===== src/rtl/keypad_scanner_pkg.sv =====
// keypad_scanner_pkg
//   Shared types and constants for the 4x4 keypad scanner:
//   FSM state enumeration, column drive patterns, frame classification
//   and a helper that classifies a 16-bit frame in one call.
package keypad_scanner_pkg;

   typedef enum logic [1:0] {
      ST_IDLE     = 2'd0,
      ST_DEBOUNCE = 2'd1,
      ST_PRESSED  = 2'd2,
      ST_RELEASE  = 2'd3
   } kp_state_e;

   typedef enum logic [1:0] {
      FR_EMPTY  = 2'd0,
      FR_SINGLE = 2'd1,
      FR_MULTI  = 2'd2
   } frame_class_e;

   typedef struct packed {
      frame_class_e cls;
      logic [3:0]   code;
   } frame_info_t;

   // Active-low one-hot column drive, indexed by column number.
   localparam logic [3:0][3:0] COL_DRIVE = {4'b0111, 4'b1011, 4'b1101, 4'b1110};

   // Classify a frame and, for a single press, report its bit position.
   function automatic frame_info_t frame_eval(input logic [15:0] f);
      frame_info_t fi;
      int          n;
      n       = 0;
      fi.code = 4'h0;
      for (int i = 0; i < 16; i++) begin
         if (f[i]) begin
            n       = n + 1;
            fi.code = 4'(i);
         end
      end
      if (n == 0)      fi.cls = FR_EMPTY;
      else if (n == 1) fi.cls = FR_SINGLE;
      else             fi.cls = FR_MULTI;
      return fi;
   endfunction

endpackage


===== src/rtl/keypad_scanner_scan_timer.sv =====
// scan_timer
//   Prescaler counting 0..SCAN_DIV-1; the terminal count is the tick.
//   The column index advances 0..3 on every tick.
//   Ports: clk, reset_n (sync, active-low), tick (1 cycle per SCAN_DIV),
//          col_idx (currently driven column).
module scan_timer #(
   parameter int SCAN_DIV = 50000
) (
   input  logic       clk,
   input  logic       reset_n,
   output logic       tick,
   output logic [1:0] col_idx
);

   localparam int PW = (SCAN_DIV > 2) ? $clog2(SCAN_DIV) : 1;

   logic [PW-1:0] presc;

   assign tick = (presc == PW'(SCAN_DIV - 1));

   always_ff @(posedge clk) begin
      if (!reset_n) begin
         presc   <= '0;
         col_idx <= 2'd0;
      end else if (tick) begin
         presc   <= '0;
         col_idx <= col_idx + 2'd1;
      end else begin
         presc   <= presc + PW'(1);
      end
   end

endmodule


===== src/rtl/keypad_scanner.sv =====
// keypad_scanner
//   Scans a 4x4 active-low keypad one column per SCAN_DIV cycles, builds a
//   16-bit frame per full scan and debounces single presses over
//   DEBOUNCE_CNT frames. Only one key is reported at a time (no rollover).
//   Ports: clk, reset_n (sync, active-low), rows (async, active-low),
//          cols (active-low one-hot drive), key_code (row*4+col of the last
//          accepted key), key_valid (1-cycle accept pulse), key_held.
module keypad_scanner
   import keypad_scanner_pkg::*;
#(
   parameter int SCAN_DIV     = 50000,
   parameter int DEBOUNCE_CNT = 4
) (
   input  logic       clk,
   input  logic       reset_n,
   input  logic [3:0] rows,
   output logic [3:0] cols,
   output logic [3:0] key_code,
   output logic       key_valid,
   output logic       key_held
);

   localparam logic [3:0] DB = 4'(DEBOUNCE_CNT);

   logic        tick;
   logic [1:0]  col_idx;
   logic [3:0]  row_s1, row_s2;
   logic [15:0] frame_acc, frame_now, col_bits;
   logic        frame_end;
   frame_info_t fi;
   logic        has_cand;

   kp_state_e   state, state_nxt;
   logic [3:0]  cand, cand_nxt;
   logic [3:0]  cnt, cnt_nxt, cnt_inc;
   logic        accept;

   scan_timer #(.SCAN_DIV(SCAN_DIV)) u_timer (
      .clk     (clk),
      .reset_n (reset_n),
      .tick    (tick),
      .col_idx (col_idx)
   );

   // Two-flop synchronizer; idle (all released) after reset.
   always_ff @(posedge clk) begin
      if (!reset_n) begin
         row_s1 <= 4'hF;
         row_s2 <= 4'hF;
      end else begin
         row_s1 <= rows;
         row_s2 <= row_s1;
      end
   end

   // Bits pressed in the active column, placed at row*4+col.
   always_comb begin
      col_bits = '0;
      for (int r = 0; r < 4; r++)
         col_bits[{r[1:0], col_idx}] = ~row_s2[r];
   end

   // The column-3 sample is folded in combinationally so the frame is
   // evaluated on the same cycle it completes.
   assign frame_now = frame_acc | (tick ? col_bits : 16'h0000);
   assign frame_end = tick && (col_idx == 2'd3);
   assign fi        = frame_eval(frame_now);
   assign has_cand  = frame_now[cand];
   assign cnt_inc   = cnt + 4'd1;

   always_ff @(posedge clk) begin
      if (!reset_n)       frame_acc <= '0;
      else if (frame_end) frame_acc <= '0;
      else if (tick)      frame_acc <= frame_now;
   end

   // State register
   always_ff @(posedge clk) begin
      if (!reset_n) begin
         state     <= ST_IDLE;
         cand      <= 4'h0;
         cnt       <= 4'h0;
         key_code  <= 4'h0;
         key_valid <= 1'b0;
      end else begin
         state     <= state_nxt;
         cand      <= cand_nxt;
         cnt       <= cnt_nxt;
         key_valid <= accept;
         if (accept) key_code <= cand_nxt;
      end
   end

   // Next-state logic; everything moves only at frame-end.
   always_comb begin
      state_nxt = state;
      cand_nxt  = cand;
      cnt_nxt   = cnt;
      accept    = 1'b0;
      if (frame_end) begin
         unique case (state)
            ST_IDLE: begin
               if (fi.cls == FR_SINGLE) begin
                  cand_nxt = fi.code;
                  if (DB == 4'd1) begin
                     state_nxt = ST_PRESSED;
                     cnt_nxt   = 4'd0;
                     accept    = 1'b1;
                  end else begin
                     state_nxt = ST_DEBOUNCE;
                     cnt_nxt   = 4'd1;
                  end
               end
            end
            ST_DEBOUNCE: begin
               if (fi.cls == FR_SINGLE) begin
                  if (fi.code == cand) begin
                     if (cnt_inc == DB) begin
                        state_nxt = ST_PRESSED;
                        cnt_nxt   = 4'd0;
                        accept    = 1'b1;
                     end else begin
                        cnt_nxt = cnt_inc;
                     end
                  end else begin
                     cand_nxt = fi.code;
                     cnt_nxt  = 4'd1;
                  end
               end else begin
                  state_nxt = ST_IDLE;
                  cnt_nxt   = 4'd0;
               end
            end
            ST_PRESSED: begin
               if (!has_cand) begin
                  if (fi.cls == FR_EMPTY) begin
                     // A single empty frame already completes release when
                     // only one agreeing frame is required.
                     state_nxt = (DB == 4'd1) ? ST_IDLE : ST_RELEASE;
                     cnt_nxt   = (DB == 4'd1) ? 4'd0 : 4'd1;
                  end else begin
                     state_nxt = ST_RELEASE;
                     cnt_nxt   = 4'd0;
                  end
               end
            end
            ST_RELEASE: begin
               if (has_cand) begin
                  state_nxt = ST_PRESSED;
                  cnt_nxt   = 4'd0;
               end else if (fi.cls == FR_EMPTY) begin
                  if (cnt_inc >= DB) begin
                     state_nxt = ST_IDLE;
                     cnt_nxt   = 4'd0;
                  end else begin
                     cnt_nxt = cnt_inc;
                  end
               end else begin
                  cnt_nxt = 4'd0;
               end
            end
            default: state_nxt = ST_IDLE;
         endcase
      end
   end

   // Outputs
   always_comb begin
      cols     = COL_DRIVE[col_idx];
      key_held = (state == ST_PRESSED) || (state == ST_RELEASE);
   end

endmodule


===== config.mk =====
export PLATFORM = asap7
export DESIGN_NAME = keypad_scanner
export DESIGN_NICKNAME = d
export VERILOG_FILES = /design/src/rtl/keypad_scanner_pkg.sv /design/src/rtl/keypad_scanner_scan_timer.sv /design/src/rtl/keypad_scanner.sv
export SDC_FILE = /design/constraint.sdc
export NUM_CORES = 1
export LEC_CHECK = 0
export ABC_AREA = 1
export CELL_PAD_IN_SITES_DETAIL_PLACEMENT = 0
export CELL_PAD_IN_SITES_GLOBAL_PLACEMENT = 1
export CORE_ASPECT_RATIO = 0.5
export CORE_UTILIZATION = 40
export CORNER = TC
export DETAILED_ROUTE_END_ITERATION = 12
export DONT_BUFFER_PORTS = 1
export PLACE_DENSITY = 0.64
export SETUP_SLACK_MARGIN = 5.0
export SLEW_MARGIN = 20
export SYNTH_ARGS = -nofsm -noshare
export SYNTH_HDL_FRONTEND = slang
export SYNTH_SLANG_ARGS = --single-unit
export TNS_END_PERCENT = 100

===== constraint.sdc =====
# times in ps, capacitances in fF
create_clock -name clk -period 1370 [get_ports clk]
set_input_delay 274 -clock clk [delete_from_list [all_inputs] [get_ports clk]]
set_output_delay 274 -clock clk [all_outputs]
set_load 0.5 [all_outputs]

After elaboration in Yosys (flattened, before gate mapping)
Cells that the tools add are included.
- RAM bits: 0
- bits in latches: 0
- register bits: 57
- bits in read-only memories: 0
- input port bits: 6
- memories kept: 0
- div/mod/pow operators: 0
- $mul: 0
- multiplexer cells: 78
- shifts and indexed selects: 0
- add/sub/neg operators: 18
- reductions and logical operators: 13
- bitwise gates (word level): 7
- magnitude comparators: 11
- equality and inequality tests: 15
- operator list (operator ; count):
    32-bit by 2-bit adder with 32-bit output (second input constant) ; 15
    32-bit 2-to-1 mux ; 15
    4-bit 2-to-1 mux ; 27
    16-bit bitwise mux ; 3
    32-bit by 2-bit equality test with 1-bit output (second input constant) ; 1
    32-bit zero test ; 1
    2-bit 2-to-1 mux ; 10
    16-bit by 1-bit adder with 16-bit output (second input constant) ; 1
    16-bit by 4-bit bitwise AND with 16-bit output ; 1
    16-bit equality test (second input constant) ; 1
    16-bit 2-to-1 mux ; 1
    16-bit OR ; 1
    4-bit case mux with 4 select lines ; 1
    4-bit by 5-bit less-than comparator with 1-bit output (second input constant) ; 3
    1-bit 2-to-1 mux ; 13
    3-bit inequality test (second input constant) ; 4
    4-bit binary-select mux with 2-bit select ; 1
    1-bit demux with 2-bit select ; 4
    4-bit by 1-bit greater-or-equal comparator with 1-bit output (second input constant) ; 2
    2-bit case mux with 4 select lines ; 1
    4-bit case mux with 2 select lines ; 1
    7-bit AND reduction ; 1
    2-bit equality test (second input constant) ; 3
    1-bit logical AND ; 5
    other kinds (18) ; 26

Longest topological paths before layout
Gate-level depths: netlist of the first run.
- depth after elaboration: 48
- gate-level depth with buffers: 33
- gate-level depth less buffers: 32

Hierarchy
Synthesis of the first run repeated with hierarchy kept, for this count alone.
- cell total of the unflattened synthesis: 586
- area total of the unflattened synthesis: 67.578 um^2
- by module, submodules not included (module ; times used ; area each (um^2) ; cells an instance ; seq. area each (um^2)):
    keypad_scanner ; 1 ; 49.397 ; 438 ; 11.372
    scan_timer ; 1 ; 18.181 ; 148 ; 5.249

Worst setup path after synthesis of the first run
No wires, ideal clock.
- path type: register -> register
- start: register u_timer.presc[13]
- end: register state[0]
- arrival time: 888.7 ps
- library setup time: 20.2 ps
- stages on the path, launching flop included: 25
- buffers on the path: 0
- path slack: 461.2 ps
- data required time: 1349.8 ps
- cells stage by stage: DFFHQNx1 -> AND2x4 -> AND2x2 -> AND4x1 -> NAND2x1 -> OAI21x1 -> INVx2 -> AOI21x1 -> OAI21x1 -> AOI21x1 -> NOR2x1 -> FAx1 -> INVx1 -> FAx1 -> FAx1 -> XOR2x2 -> FAx1 -> AND2x2 -> OR3x1 -> INVx1 -> NAND3x1 -> AOI21x1 -> NAND2x1 -> AO21x1 -> NOR2x2
- cells in the longest elaborated chain, start to end: 40
- RTL lines (item ; line ; source):
    start: declaration ; keypad_scanner_scan_timer.sv:17 ; logic [PW-1:0] presc;
    start signal: assignment ; keypad_scanner_scan_timer.sv:29 ; presc <= presc + PW'(1);
    16-bit equality test (*) ; keypad_scanner_scan_timer.sv:19 ; assign tick = (presc == PW'(SCAN_DIV - 1));
    16-bit 2-to-1 mux ; keypad_scanner.sv:65 ; assign frame_now = frame_acc | (tick ? col_bits : 16'h0000);
    16-bit OR ; keypad_scanner.sv:65 ;
    1-bit 2-to-1 mux ; keypad_scanner_pkg.sv:35 ; if (f[i]) begin
    32-bit by 2-bit adder with 32-bit output ; keypad_scanner_pkg.sv:36 ; n = n + 1;
    32-bit 2-to-1 mux ; keypad_scanner_pkg.sv:35 ;
    32-bit by 2-bit adder with 32-bit output ; keypad_scanner_pkg.sv:36 ;
    32-bit 2-to-1 mux ; keypad_scanner_pkg.sv:35 ;
    (+24 left out) ; - ;
    32-bit by 2-bit adder with 32-bit output ; keypad_scanner_pkg.sv:36 ;
    32-bit 2-to-1 mux ; keypad_scanner_pkg.sv:35 ;
    32-bit by 2-bit equality test with 1-bit output ; keypad_scanner_pkg.sv:41 ; else if (n == 1) fi.cls = FR_SINGLE;
    2-bit 2-to-1 mux ; keypad_scanner_pkg.sv:41 ;
    2-bit 2-to-1 mux ; keypad_scanner_pkg.sv:40 ; if (n == 0) fi.cls = FR_EMPTY;
    2-bit by 1-bit equality test with 1-bit output / 2-bit zero test (equally long branches) ; keypad_scanner.sv:103, keypad_scanner.sv:116, keypad_scanner.sv:151 ;
    3-bit inequality test (no line) (tied with other cells) ; - ;
    7-bit AND reduction (no line) / 2-bit case mux with 4 select lines (equally long branches) ; - ;
    end signal: assignment ; keypad_scanner.sv:86 ; state <= state_nxt;
    end: declaration ; keypad_scanner.sv:33 ; kp_state_e state, state_nxt;
Mark *: on every way between the ends. The rest lies on a longest branch, timed or not. The select of a mux whose other input is x is not followed.
A chain may end at the register's enable or synchronous reset.

Worst setup path after layout of the first run
- start: register u_timer.presc[11]
- end: register cnt[2]
- cells in the longest elaborated chain, start to end: 41
- RTL lines (item ; line ; source):
    16-bit equality test (*) ; keypad_scanner_scan_timer.sv:19 ;
    16-bit 2-to-1 mux ; keypad_scanner.sv:65 ;
    16-bit OR ; keypad_scanner.sv:65 ;
    1-bit 2-to-1 mux ; keypad_scanner_pkg.sv:35 ;
    32-bit by 2-bit adder with 32-bit output ; keypad_scanner_pkg.sv:36 ;
    32-bit 2-to-1 mux ; keypad_scanner_pkg.sv:35 ;
    32-bit by 2-bit adder with 32-bit output ; keypad_scanner_pkg.sv:36 ;
    32-bit 2-to-1 mux ; keypad_scanner_pkg.sv:35 ;
    (+25 left out) ; - ;
    32-bit 2-to-1 mux ; keypad_scanner_pkg.sv:35 ;
    32-bit by 2-bit equality test with 1-bit output ; keypad_scanner_pkg.sv:41 ;
    2-bit 2-to-1 mux ; keypad_scanner_pkg.sv:41 ;
    2-bit 2-to-1 mux ; keypad_scanner_pkg.sv:40 ;
    2-bit zero test ; keypad_scanner.sv:151 ; end else if (fi.cls == FR_EMPTY) begin
    4-bit 2-to-1 mux ; keypad_scanner.sv:151 ;
    4-bit 2-to-1 mux ; keypad_scanner.sv:148 ; if (has_cand) begin
    4-bit case mux with 4 select lines ; keypad_scanner.sv:101 ; unique case (state)
    end signal: assignment ; keypad_scanner.sv:88 ; cnt <= cnt_nxt;
    end: declaration ; keypad_scanner.sv:35 ; logic [3:0] cnt, cnt_nxt, cnt_inc;
Marks and branches as above.

==> metrics.cfg, run 1 <==
[sta]
fmax_mhz=1011
setup_violations=0
maxSlewHeadroom_pct=46.20
finalHoldViolations=0
fin_setup_tns_ps=0
post-route-min-period_ps=988.9
fin_ws_ps=381.1
rsz0062_at_grt=no
fin_skew_ps=4.963
post-route-period-util_pct=72.18
slew_viol_final=0
worstMarginPinSlew_ps=172.2

[finish]
multi_input_area_sq_um=41.73
drive_above_1_share_pct=22.22
areaGrowthSynthToFinish_pct=3.492
final_core_util_pct=43.10
nets=573
diodes=0
fillers=864
seq_area_sq_um=16.62

[clock_tree]
cts_buffers=9
tritoncts=built
ctsResizeCount=0
cts_max_path_buffers=2
cts_hold_buf=0
worst_skew_pair.late_latency_ps=62
cts_sinks=57
htree_levels=3
path_clk_slew_ps=21
cts_setup_buffers=0
root_buffer=BUFx4

[place]
dp_hpwl_um=884.5
port_buffers=0
routabilityCongestion=0.5662
pre_cts_slack_ps=379.5

[setup_path]
crit_arrival_ps=1035
crit_type=reg -> reg
slowest_stage=FAx1
worstPathRequired_ps=1417
critPathMaxStageDelay_ps=102
worst-path-buf-inv=4
path_max_fanout=15
cp-end-kind=flop
start_kind=flop
cp_top_family=adder cells
cpMostUsedCell=FAx1

[synthesis]
ys_seq_area_share_pct=25.84
yosys.area.top_type=DFFHQNx1
yosys_most_used_dff=DFFHQNx1
synth_comb_area_leader=simple AND/OR/NAND/NOR gates
yosysWarningCount=1
synth.distinct_cells=34
synthSimpleGateAreaFrac_pct=31.67
syn_avg_cell_area_sq_um=0.1136
synth_top_area_share_pct=25.84
synthTopCellsByArea=DFFHQNx1, NOR2x1, AOI21x1
synth_compound_area_share_pct=27.54
netlist_instances=566
ys_async_sr_fraction_pct=0
synth-seq-cells=57
syn-cell-area_sq_um=64.31
synth_fa_ha_area_share_pct=1.587
synth_nets=577
synth-xor-area-share_pct=4.081

[detailed_routing]
ant_nets=0
post_drt_wl_per_cell_um=1.674
drc=0
vias=4065
drt_iter0_drc=71
routed_wl_um=1056
routed_via_density=6.442
dr.pass1.iters=4

[global_route]
grt_usage_pct=6.491
grt_pass1_wl_um=1831
grt_pass1_vias=3993
grt_max_degree=18
grt-ovfl-total=0

[floorplan]
io_pins=16
dieArea_sq_um=218.6
fp.dieW_um=19.93
start_util_pct=41.64
core_sq_um=154.4
fp.dieH_um=10.97
row_count=32

[pwr]
switchingPower_w=0.00002011
power_frac_comb_pct=2.8
internal_power_w=0.00006849
sw_frac_of_total_pct=22.68
p_clk_share_pct=41.0
leakage_nw=67.69
ir_drop_mv=0.4545
p_seq_share_pct=56.2
powerDensity_mw_per_mm2=1332

[job]
max_cap_viol_count=0

[hold_path]
hold_path_class=reg -> reg

[run_status]
run_status=finished clean

## registers in the layout, indices dropped and copies added, names as in the netlist
| register | count |
|---|---|
| key_code | 4 |
| row_s1 | 4 |
| key_valid | 1 |
| u_timer.presc | 16 |
| frame_acc | 16 |
| cand | 4 |
| state | 2 |
| row_s2 | 4 |
| cnt | 4 |
| u_timer.col_idx | 2 |
## synthesized netlist by cell type, types with 6 or more instances
library cell,number
NAND2x1,36
NAND3x1,7
DFFHQNx1,57
AO21x1,35
OR2x2,6
AOI21x1,50
INVx1,91
OA21x2,31
AND2x2,29
AND3x1,23
OAI21x1,45
XOR2x2,11
NAND2x2,10
BUFx2,13
NOR2x1,73
INVx2,6
## logic make-up after synthesis
family / Yosys count
flops: 57
fa+ha+maj: 5
compound gates: 164
xor+xnor: 16
simple gates: 206
buf+inv: 118
## cell usage in the layout (no fill, tap or decap), drive strengths merged, types with 6 or more instances in the layout
master and n:
NAND2 46, AOI21 50, OA21 31, NOR2 76, OR2 6, AND2 32, AND3 24, AO21 35
NAND3 7, OAI21 45, INV 105, NOR3 6, DFFHQN 57, XOR2 15, BUF 14
## through the flow
stage	hold WS (ps)	std cells	area, sq um	power [W]
floorplan	45.68	566	64.31	0.00005438
global placement	45.49	615	65.00	0.00005432
detailed placement	45.84	615	65.00	0.00005433
CTS	44.35	631	66.56	0.00008938
global route	45.37	631	66.56	0.00009099
finish	43.53	631	66.56	0.00008867
## final cells by class
cell class | count | share of cell area (%)
tap | 64 | 2.804
sequential | 57 | 24.97
clock inverter | 2 | 0.2191
clock buffer | 14 | 2.125
inverter | 103 | 7.185
multi-input combinational | 391 | 62.69
## metal layers
| metal | up-vias | wire length [um] | global-route usage, % |
|---|---|---|---|
| M3 | 73 | 500 | 12.37 |
| M2 | 2196 | 499 | 15.74 |
| M4 | 18 | 41 | 2.161 |
| M5 | 0 | 16 | 1.255 |
| M7 | - | 0 | 0 |
| M1 | 1778 | - | - |
| M6 | 0 | 0 | 0 |
## final timing paths
| kind | startpoint | endpoint | slack [ps] | depth (start not counted) |
|---|---|---|---|---|
| worst max register to register | u_timer.presc[11] | cnt[2] | 381 | 25 |
| worst min register to register | row_s1[2] | row_s2[2] | 44 | 1 |
| worst min-delay path | row_s1[2] | row_s2[2] | 44 | 1 |
| worst max-delay path | u_timer.presc[11] | cnt[2] | 381 | 25 |
## power groups by stage
stage	Clock [W]	Sequential (W)	Combinational, W
2_1_floorplan	0	0.0000518	0.00000261
3_3_place_gp	0	0.0000518	0.00000254
3_5_place_dp	0	0.0000518	0.00000254
4_1_cts	0.0000370	0.0000498	0.00000255
5_1_grt	0.0000385	0.0000498	0.00000269
6_report	0.0000363	0.0000498	0.00000252
Note: power is estimated with default switching activity, not from simulation.
==> run 2: changes to the inputs <==
==> constraint.sdc (replaced) <==
# times in ps, capacitances in fF
create_clock -name clk -period 930 [get_ports clk]
set_input_delay 186 -clock clk [delete_from_list [all_inputs] [get_ports clk]]
set_output_delay 186 -clock clk [all_outputs]
set_load 0.5 [all_outputs]
==> run 2 against run 1 <==
  * Register-to-register slack got worse by 340 ps
  * Die area stayed put
  * Fmax grew 11%
  * Combinational power is 46% higher
  * Sequential power increased by 47%
  * Clock skew decreased by 0.50 ps
  * Clock-buffer cell count grew 2
  * Worst setup slack worse by 340 ps
  * Worst hold slack gained 1.7 ps
  * Via count grew 3.3%
  * Flip-flop and latch count stayed put
  * Global-route usage hardly changed
==> metrics.cfg, run 2 (synthesis results as in run 1) <==
[detailed_routing]
m2Wirelength_um=505  ; was 499 um
vias=4198  ; was 4065
dr.pass1.iters=2  ; was 4
drc=0  ; unchanged
ant_nets=0  ; unchanged
routed_wl_um=1078  ; was 1056 um
drt_iter0_drc=47  ; was 71
post_drt_wl_per_cell_um=1.664  ; was 1.674 um
top_layer=M5  ; unchanged
routed-wl-m3_um=507  ; was 500 um
routed_via_density=6.478  ; was 6.442
wl_m4_um=46  ; was 41 um

[floorplan]
fp.dieH_um=10.97  ; unchanged
io_pins=16  ; unchanged
row_count=32  ; unchanged
dieArea_sq_um=218.6  ; unchanged
fp.dieW_um=19.93  ; unchanged
core_sq_um=154.4  ; unchanged
start_util_pct=41.64  ; unchanged

[sta]
post-route-min-period_ps=888.2  ; was 988.9 ps
fin_setup_tns_ps=0  ; unchanged
fmax_mhz=1126  ; was 1011 MHz
setup_violations=0  ; unchanged
rsz0062_at_grt=no  ; unchanged
fin_skew_ps=4.465  ; was 4.963 ps
slew_viol_final=0  ; unchanged
finalHoldViolations=0  ; unchanged
post-route-period-util_pct=95.50  ; was 72.18%
maxSlewHeadroom_pct=45.11  ; was 46.20%
worstMarginPinSlew_ps=175.7  ; was 172.2 ps

[finish]
layout_common_cells=INVx1, NOR2x1, DFFHQNx1  ; unchanged
final_common_cell=INVx1  ; unchanged
diodes=0  ; unchanged
largestRegisters=frame_acc (16), u_timer.presc (16)  ; unchanged
areaGrowthSynthToFinish_pct=6.348  ; was 3.492%
nets=590  ; was 573
drive_above_1_share_pct=25.00  ; was 22.22%

[setup_path]
cp-end-kind=flop  ; unchanged
rrSetupSlack_ps=42  ; was 381 ps
crit_arrival_ps=935  ; was 1035 ps
cpMostUsedCell=FAx1  ; unchanged
cp_top_family=simple AND/OR/NAND/NOR gates  ; was adder cells
crit_type=reg -> reg  ; unchanged
critPathMaxStageDelay_ps=68  ; was 102 ps
slowest_stage=DFFHQNx1  ; was FAx1
path_max_fanout=7  ; was 15
worst-path-buf-inv=6  ; was 4
worstPathRequired_ps=977  ; was 1417 ps
start_kind=flop  ; unchanged

[hold_path]
hold_path_class=reg -> reg  ; unchanged

[global_route]
grt_pass1_wl_um=1827  ; was 1831 um
grt_usage_pct=6.458  ; was 6.491%
grt_pass1_vias=4002  ; was 3993
grt_max_degree=18  ; unchanged
grt-ovfl-total=0  ; unchanged

[clock_tree]
cts_sinks=57  ; unchanged
root_buffer=BUFx4  ; unchanged
tritoncts=built  ; unchanged
path_clk_slew_ps=19  ; was 21 ps
cts_buffers=9  ; unchanged
cts_hold_buf=0  ; unchanged
cts_max_path_buffers=2  ; unchanged
worst_skew_pair.late_latency_ps=63  ; was 62 ps
htree_levels=3  ; unchanged

[place]
routabilityCongestion=0.5556  ; was 0.5662
dp_hpwl_um=889.6  ; was 884.5 um
port_buffers=0  ; unchanged

[pwr]
leakage_nw=71.81  ; was 67.69 nW
power_w=0.0001391  ; was 0.00008867 W
powerDensity_mw_per_mm2=2034  ; was 1332 mW/mm^2
ir_drop_mv=0.6969  ; was 0.4545 mV

[run_status]
run_status=finished clean  ; unchanged

[job]
max_cap_viol_count=0  ; unchanged

==> run 2: changes by cell type in the layout (fill, tap and decap cells not counted) <==
cell,delta
BUFx3,+17
BUFx4f,+4
BUFx2,-3
DFFHQNx1,-2
DFFHQNx2,+2
INVx3,-2
BUFx10,+1
INVx1,-1
INVx2,+1
==> run 2: layer usage <==
metal	global-route usage, %	vias up
M4	2.379	22
M7	0	-
M5	1.293	0
M2	15.33	2269
M3	12.39	96
M1	-	1811
M6	0	0
==> run 2: worst register-to-register path: stages, from the launching register on <==
cell,delay (ps)
DFFHQNx1,68
NOR2x2,25
NAND2x2,22
NOR2x1,19
NAND2x2,27
OA21x2,42
INVx3,20
NAND3x1,27
AOI21x1,17
OAI21x1,28
AOI21x1,23
NOR2x1,20
FAx1,54
INVx1,28
FAx1,57
BUFx3,27
FAx1,43
BUFx3,26
XOR2x2,41
FAx1,61
AND2x2,35
OR3x1,40
INVx1,17
NAND3x1,16
AOI21x1,31
INVx4,18
OA21x2,31
NOR3x2,11
==> run 2: through the flow <==
step | utilization [%] | cells | hold WS [ps] | setup slack [ps] | instance area, sq um
floorplan | - | 566 | 45.68 | 21.18 | 64.31
global placement | 42.32 | 619 | 45.48 | 20.12 | 65.35
detailed placement | 42.32 | 619 | 45.71 | 7.844 | 65.35
CTS | 43.52 | 635 | 44.76 | 8.054 | 67.21
global route | 44.29 | 648 | 47.24 | 3.666 | 68.39
finish | 44.29 | 648 | 45.23 | 41.81 | 68.39
==> run 2: cell type report <==
type	count	area, sq um
tap	64	1.866
fill	874	86.04
multi-input combinational	391	41.73
clock buffer	16	1.866
sequential	57	16.65
inverter	103	4.797
timing repair buffer	17	1.487
==> run 2: path summary, 6_finish.rpt <==
check             cells after the start             start   endpoint
hold / removal                        1         row_s1[2]  row_s2[2]
setup reg to reg                     27  u_timer.presc[0]     cnt[2]
setup / recovery                     27  u_timer.presc[0]     cnt[2]
hold reg to reg                       1         row_s1[2]  row_s2[2]
==> run 2: power by group <==
part / switching, W / total, W / internal [W] / leakage, nW
combinational: 0.00000244 / 0.00000369 / 0.00000119 / 56.9
clock: 0.0000269 / 0.0000620 / 0.0000351 / 2.30
sequential: 0.000000519 / 0.0000734 / 0.0000729 / 12.6
total: 0.0000298 / 0.000139 / 0.000109 / 71.8
==> run 2: what timing repair did <==
| action | 4_1_cts | 5_1_grt |
|---|---|---|
| gates resized for setup | 0 | 3 |
| setup buffers | 0 | 13 |
| setup endpoints to repair | 0 | 15 |
==> run 3: changes to the inputs <==
--- a/config.mk
+++ b/config.mk
@@ -9,11 +9,11 @@
 export CELL_PAD_IN_SITES_DETAIL_PLACEMENT = 0
 export CELL_PAD_IN_SITES_GLOBAL_PLACEMENT = 1
 export CORE_ASPECT_RATIO = 0.5
-export CORE_UTILIZATION = 40
+export CORE_UTILIZATION = 33
 export CORNER = TC
 export DETAILED_ROUTE_END_ITERATION = 12
 export DONT_BUFFER_PORTS = 1
-export PLACE_DENSITY = 0.64
+export PLACE_DENSITY = 0.55
 export SETUP_SLACK_MARGIN = 5.0
 export SLEW_MARGIN = 20
 export SYNTH_ARGS = -nofsm -noshare
==> run 3 against run 2 <==
  * Cell area fell by 0.36%
  * Die area rose by 18%
  * Worst setup slack improved by 11 ps
  * Worst hold slack got worse by 2.4 ps
  * Global-route usage fell by 0.81 points
  * Critical path depth rose by 1
  * Routed wire length rose by 2.9%
  * Register-to-register slack improved by 11 ps
  * First-iteration DRC count rose by 68%
  * Clock-buffer cell count fell by 2
  * Via count fell by 1.0%
  * Largest power group unchanged
==> metrics.cfg, run 3 (synthesis results as in run 1) <==
[sta]
post-route-period-util_pct=94.37  ; was 95.50%
post-route-min-period_ps=877.6  ; was 888.2 ps
finalHoldViolations=0  ; unchanged
rsz0062_at_grt=no  ; unchanged
setup_violations=0  ; unchanged
fin_setup_tns_ps=0  ; unchanged
slew_viol_final=0  ; unchanged
maxSlewHeadroom_pct=44.73  ; was 45.11%
fin_ws_ps=52.35  ; was 41.81 ps
fmax_mhz=1139  ; was 1126 MHz
worstMarginPinSlew_ps=176.9  ; was 175.7 ps
fin_skew_ps=4.686  ; was 4.465 ps

[clock_tree]
root_buffer=BUFx4  ; unchanged
tritoncts=built  ; unchanged
cts_max_path_buffers=2  ; unchanged
cts_sinks=57  ; unchanged
path_clk_slew_ps=21  ; was 19 ps
htree_levels=3  ; unchanged
worst_skew_pair.late_latency_ps=62  ; was 63 ps
cts_buffers=9  ; unchanged

[hold_path]
hold_path_class=reg -> reg  ; unchanged
min_path_cells=1  ; unchanged
min_from=row_s1[2]  ; unchanged
hold_end=row_s2[2]  ; unchanged

[setup_path]
critPathMaxStageDelay_ps=68  ; about the same
reg2reg_to=cnt[2]  ; unchanged
r2r_start=u_timer.presc[7]  ; was u_timer.presc[0]
reg2regPathDepth=28  ; was 27
cp-end-kind=flop  ; unchanged
worstPathRequired_ps=975  ; was 977 ps
slowest_stage=DFFHQNx1  ; unchanged
start_kind=flop  ; unchanged
crit_arrival_ps=923  ; was 935 ps
crit_type=reg -> reg  ; unchanged
path_max_fanout=7  ; unchanged
rrSetupSlack_ps=52  ; was 42 ps

[detailed_routing]
vias=4154  ; was 4198
post_drt_wl_per_cell_um=1.696  ; was 1.664 um
dr.pass1.iters=3  ; was 2
drc=0  ; unchanged
routed_wl_um=1109  ; was 1078 um
routed_via_density=6.352  ; was 6.478
ant_nets=0  ; unchanged
drt_iter0_drc=79  ; was 47

[pwr]
sw_frac_of_total_pct=22.74  ; was 21.46%
power_frac_comb_pct=2.8  ; was 2.7%
switchingPower_w=0.00002971  ; was 0.00002985 W
powerDensity_mw_per_mm2=1918  ; was 2034 mW/mm^2
leakage_nw=70.92  ; was 71.81 nW
power_w=0.0001307  ; was 0.0001391 W
p_seq_share_pct=56.2  ; was 52.8%
internal_power_w=0.0001009  ; was 0.0001092 W
ir_drop_mv=0.6048  ; was 0.6969 mV
p_clk_share_pct=41.0  ; was 44.6%

[finish]
seq_area_sq_um=16.65  ; unchanged
nets=588  ; was 590
layout_common_cells=INVx1, NOR2x1, DFFHQNx1  ; unchanged
diodes=0  ; unchanged
multi_input_area_sq_um=41.73  ; unchanged
areaGrowthSynthToFinish_pct=5.963  ; was 6.348%
largestRegisters=frame_acc (16), u_timer.presc (16)  ; unchanged
fillers=985  ; was 874
final_cells=654  ; was 648
final_common_cell=INVx1  ; unchanged
drive_above_1_share_pct=24.74  ; was 25.00%

[place]
routabilityCongestion=0.5373  ; was 0.5556
dp_cells=629  ; was 619
dp_hpwl_um=918.7  ; was 889.6 um
port_buffers=0  ; unchanged
pre_cts_slack_ps=8.652  ; was 7.844 ps

[floorplan]
core_sq_um=191.6  ; was 154.4 sq um
start_util_pct=33.57  ; was 41.64%
fp.dieW_um=21.74  ; was 19.93 um
io_pins=16  ; unchanged
dieArea_sq_um=258.1  ; was 218.6 sq um
row_count=36  ; was 32
fp.dieH_um=11.87  ; was 10.97 um

[global_route]
use_m3_pct=11.46  ; was 12.39%
grt_busiest_layer=M2  ; unchanged
grt_max_degree=18  ; unchanged
use_m2_pct=12.82  ; was 15.33%
grt_util_m4_pct=2.063  ; was 2.379%
grt-ovfl-total=0  ; unchanged
grt_pass1_wl_um=1883  ; was 1827 um
grt_usage_pct=5.646  ; was 6.458%
grt_pass1_vias=4015  ; was 4002

[run_status]
run_status=finished clean  ; unchanged

[job]
max_cap_viol_count=0  ; unchanged

[run 3: cell type report]
type	count	share of cell area, %
tap	72	3.081
clock inverter	2	0.2139
inverter	103	7.039
clock buffer	14	2.075
multi-input combinational	391	61.23
sequential	57	24.43
timing repair buffer	15	1.926
[run 3: power by group through the flow]
stage	Clock, W	Sequential, W	Combinational, W
after floorplan	0	0.0000763	0.00000382
after global placement	0	0.0000763	0.00000377
after detailed placement	0	0.0000763	0.00000375
after CTS	0.0000550	0.0000734	0.00000377
after global routing	0.0000577	0.0000733	0.00000400
final	0.0000536	0.0000734	0.00000370
[run 3: through the flow]
stage / hold WS [ps] / cell area (sq um) / util, %
after floorplan: 45.68 / 64.31 / -
after global placement: 45.27 / 65.76 / 34.32
after detailed placement: 45.57 / 65.76 / 34.32
after CTS: 43.10 / 67.32 / 35.14
after global routing: 44.56 / 68.15 / 35.57
final: 42.80 / 68.15 / 35.57
[run 3: worst max path at each step]
stage	from	to	slack, ps	depth (start not counted)
3_5_place_dp	u_timer.presc[11]	state[0]	9	26
2_1_floorplan	u_timer.presc[13]	state[0]	21	24
3_3_place_gp	u_timer.presc[11]	state[0]	17	26
6_report	u_timer.presc[7]	cnt[2]	52	28
4_1_cts	u_timer.presc[11]	cnt[2]	8	26
5_1_grt	u_timer.presc[7]	cnt[2]	7	28
[run 3: layer usage]
layer	up-vias	routed length [um]	share of wire, %
M1	1806	-	-
M2	2255	513	46
M3	70	532	48
M4	23	45	4.1
M5	0	17	1.5
M6	0	0	0
M7	-	0	0
[run 3: critical path: cells and delay by family (launching register included)]
family / cells / cell delay [ps]
buffers and inverters: 6 / 129
flip-flops: 1 / 68
AO/OA/AOI/OAI: 7 / 198
XOR/XNOR: 1 / 40
adder cells (fa/ha/maj): 4 / 207
AND/OR/NAND/NOR: 10 / 213
[run 3: what timing repair did]
action	in CTS	in global routing
setup buffers	0	9
resized for setup	0	3
hold buffers	0	0
setup endpoints to repair	0	15
hold endpoints to repair	0	0
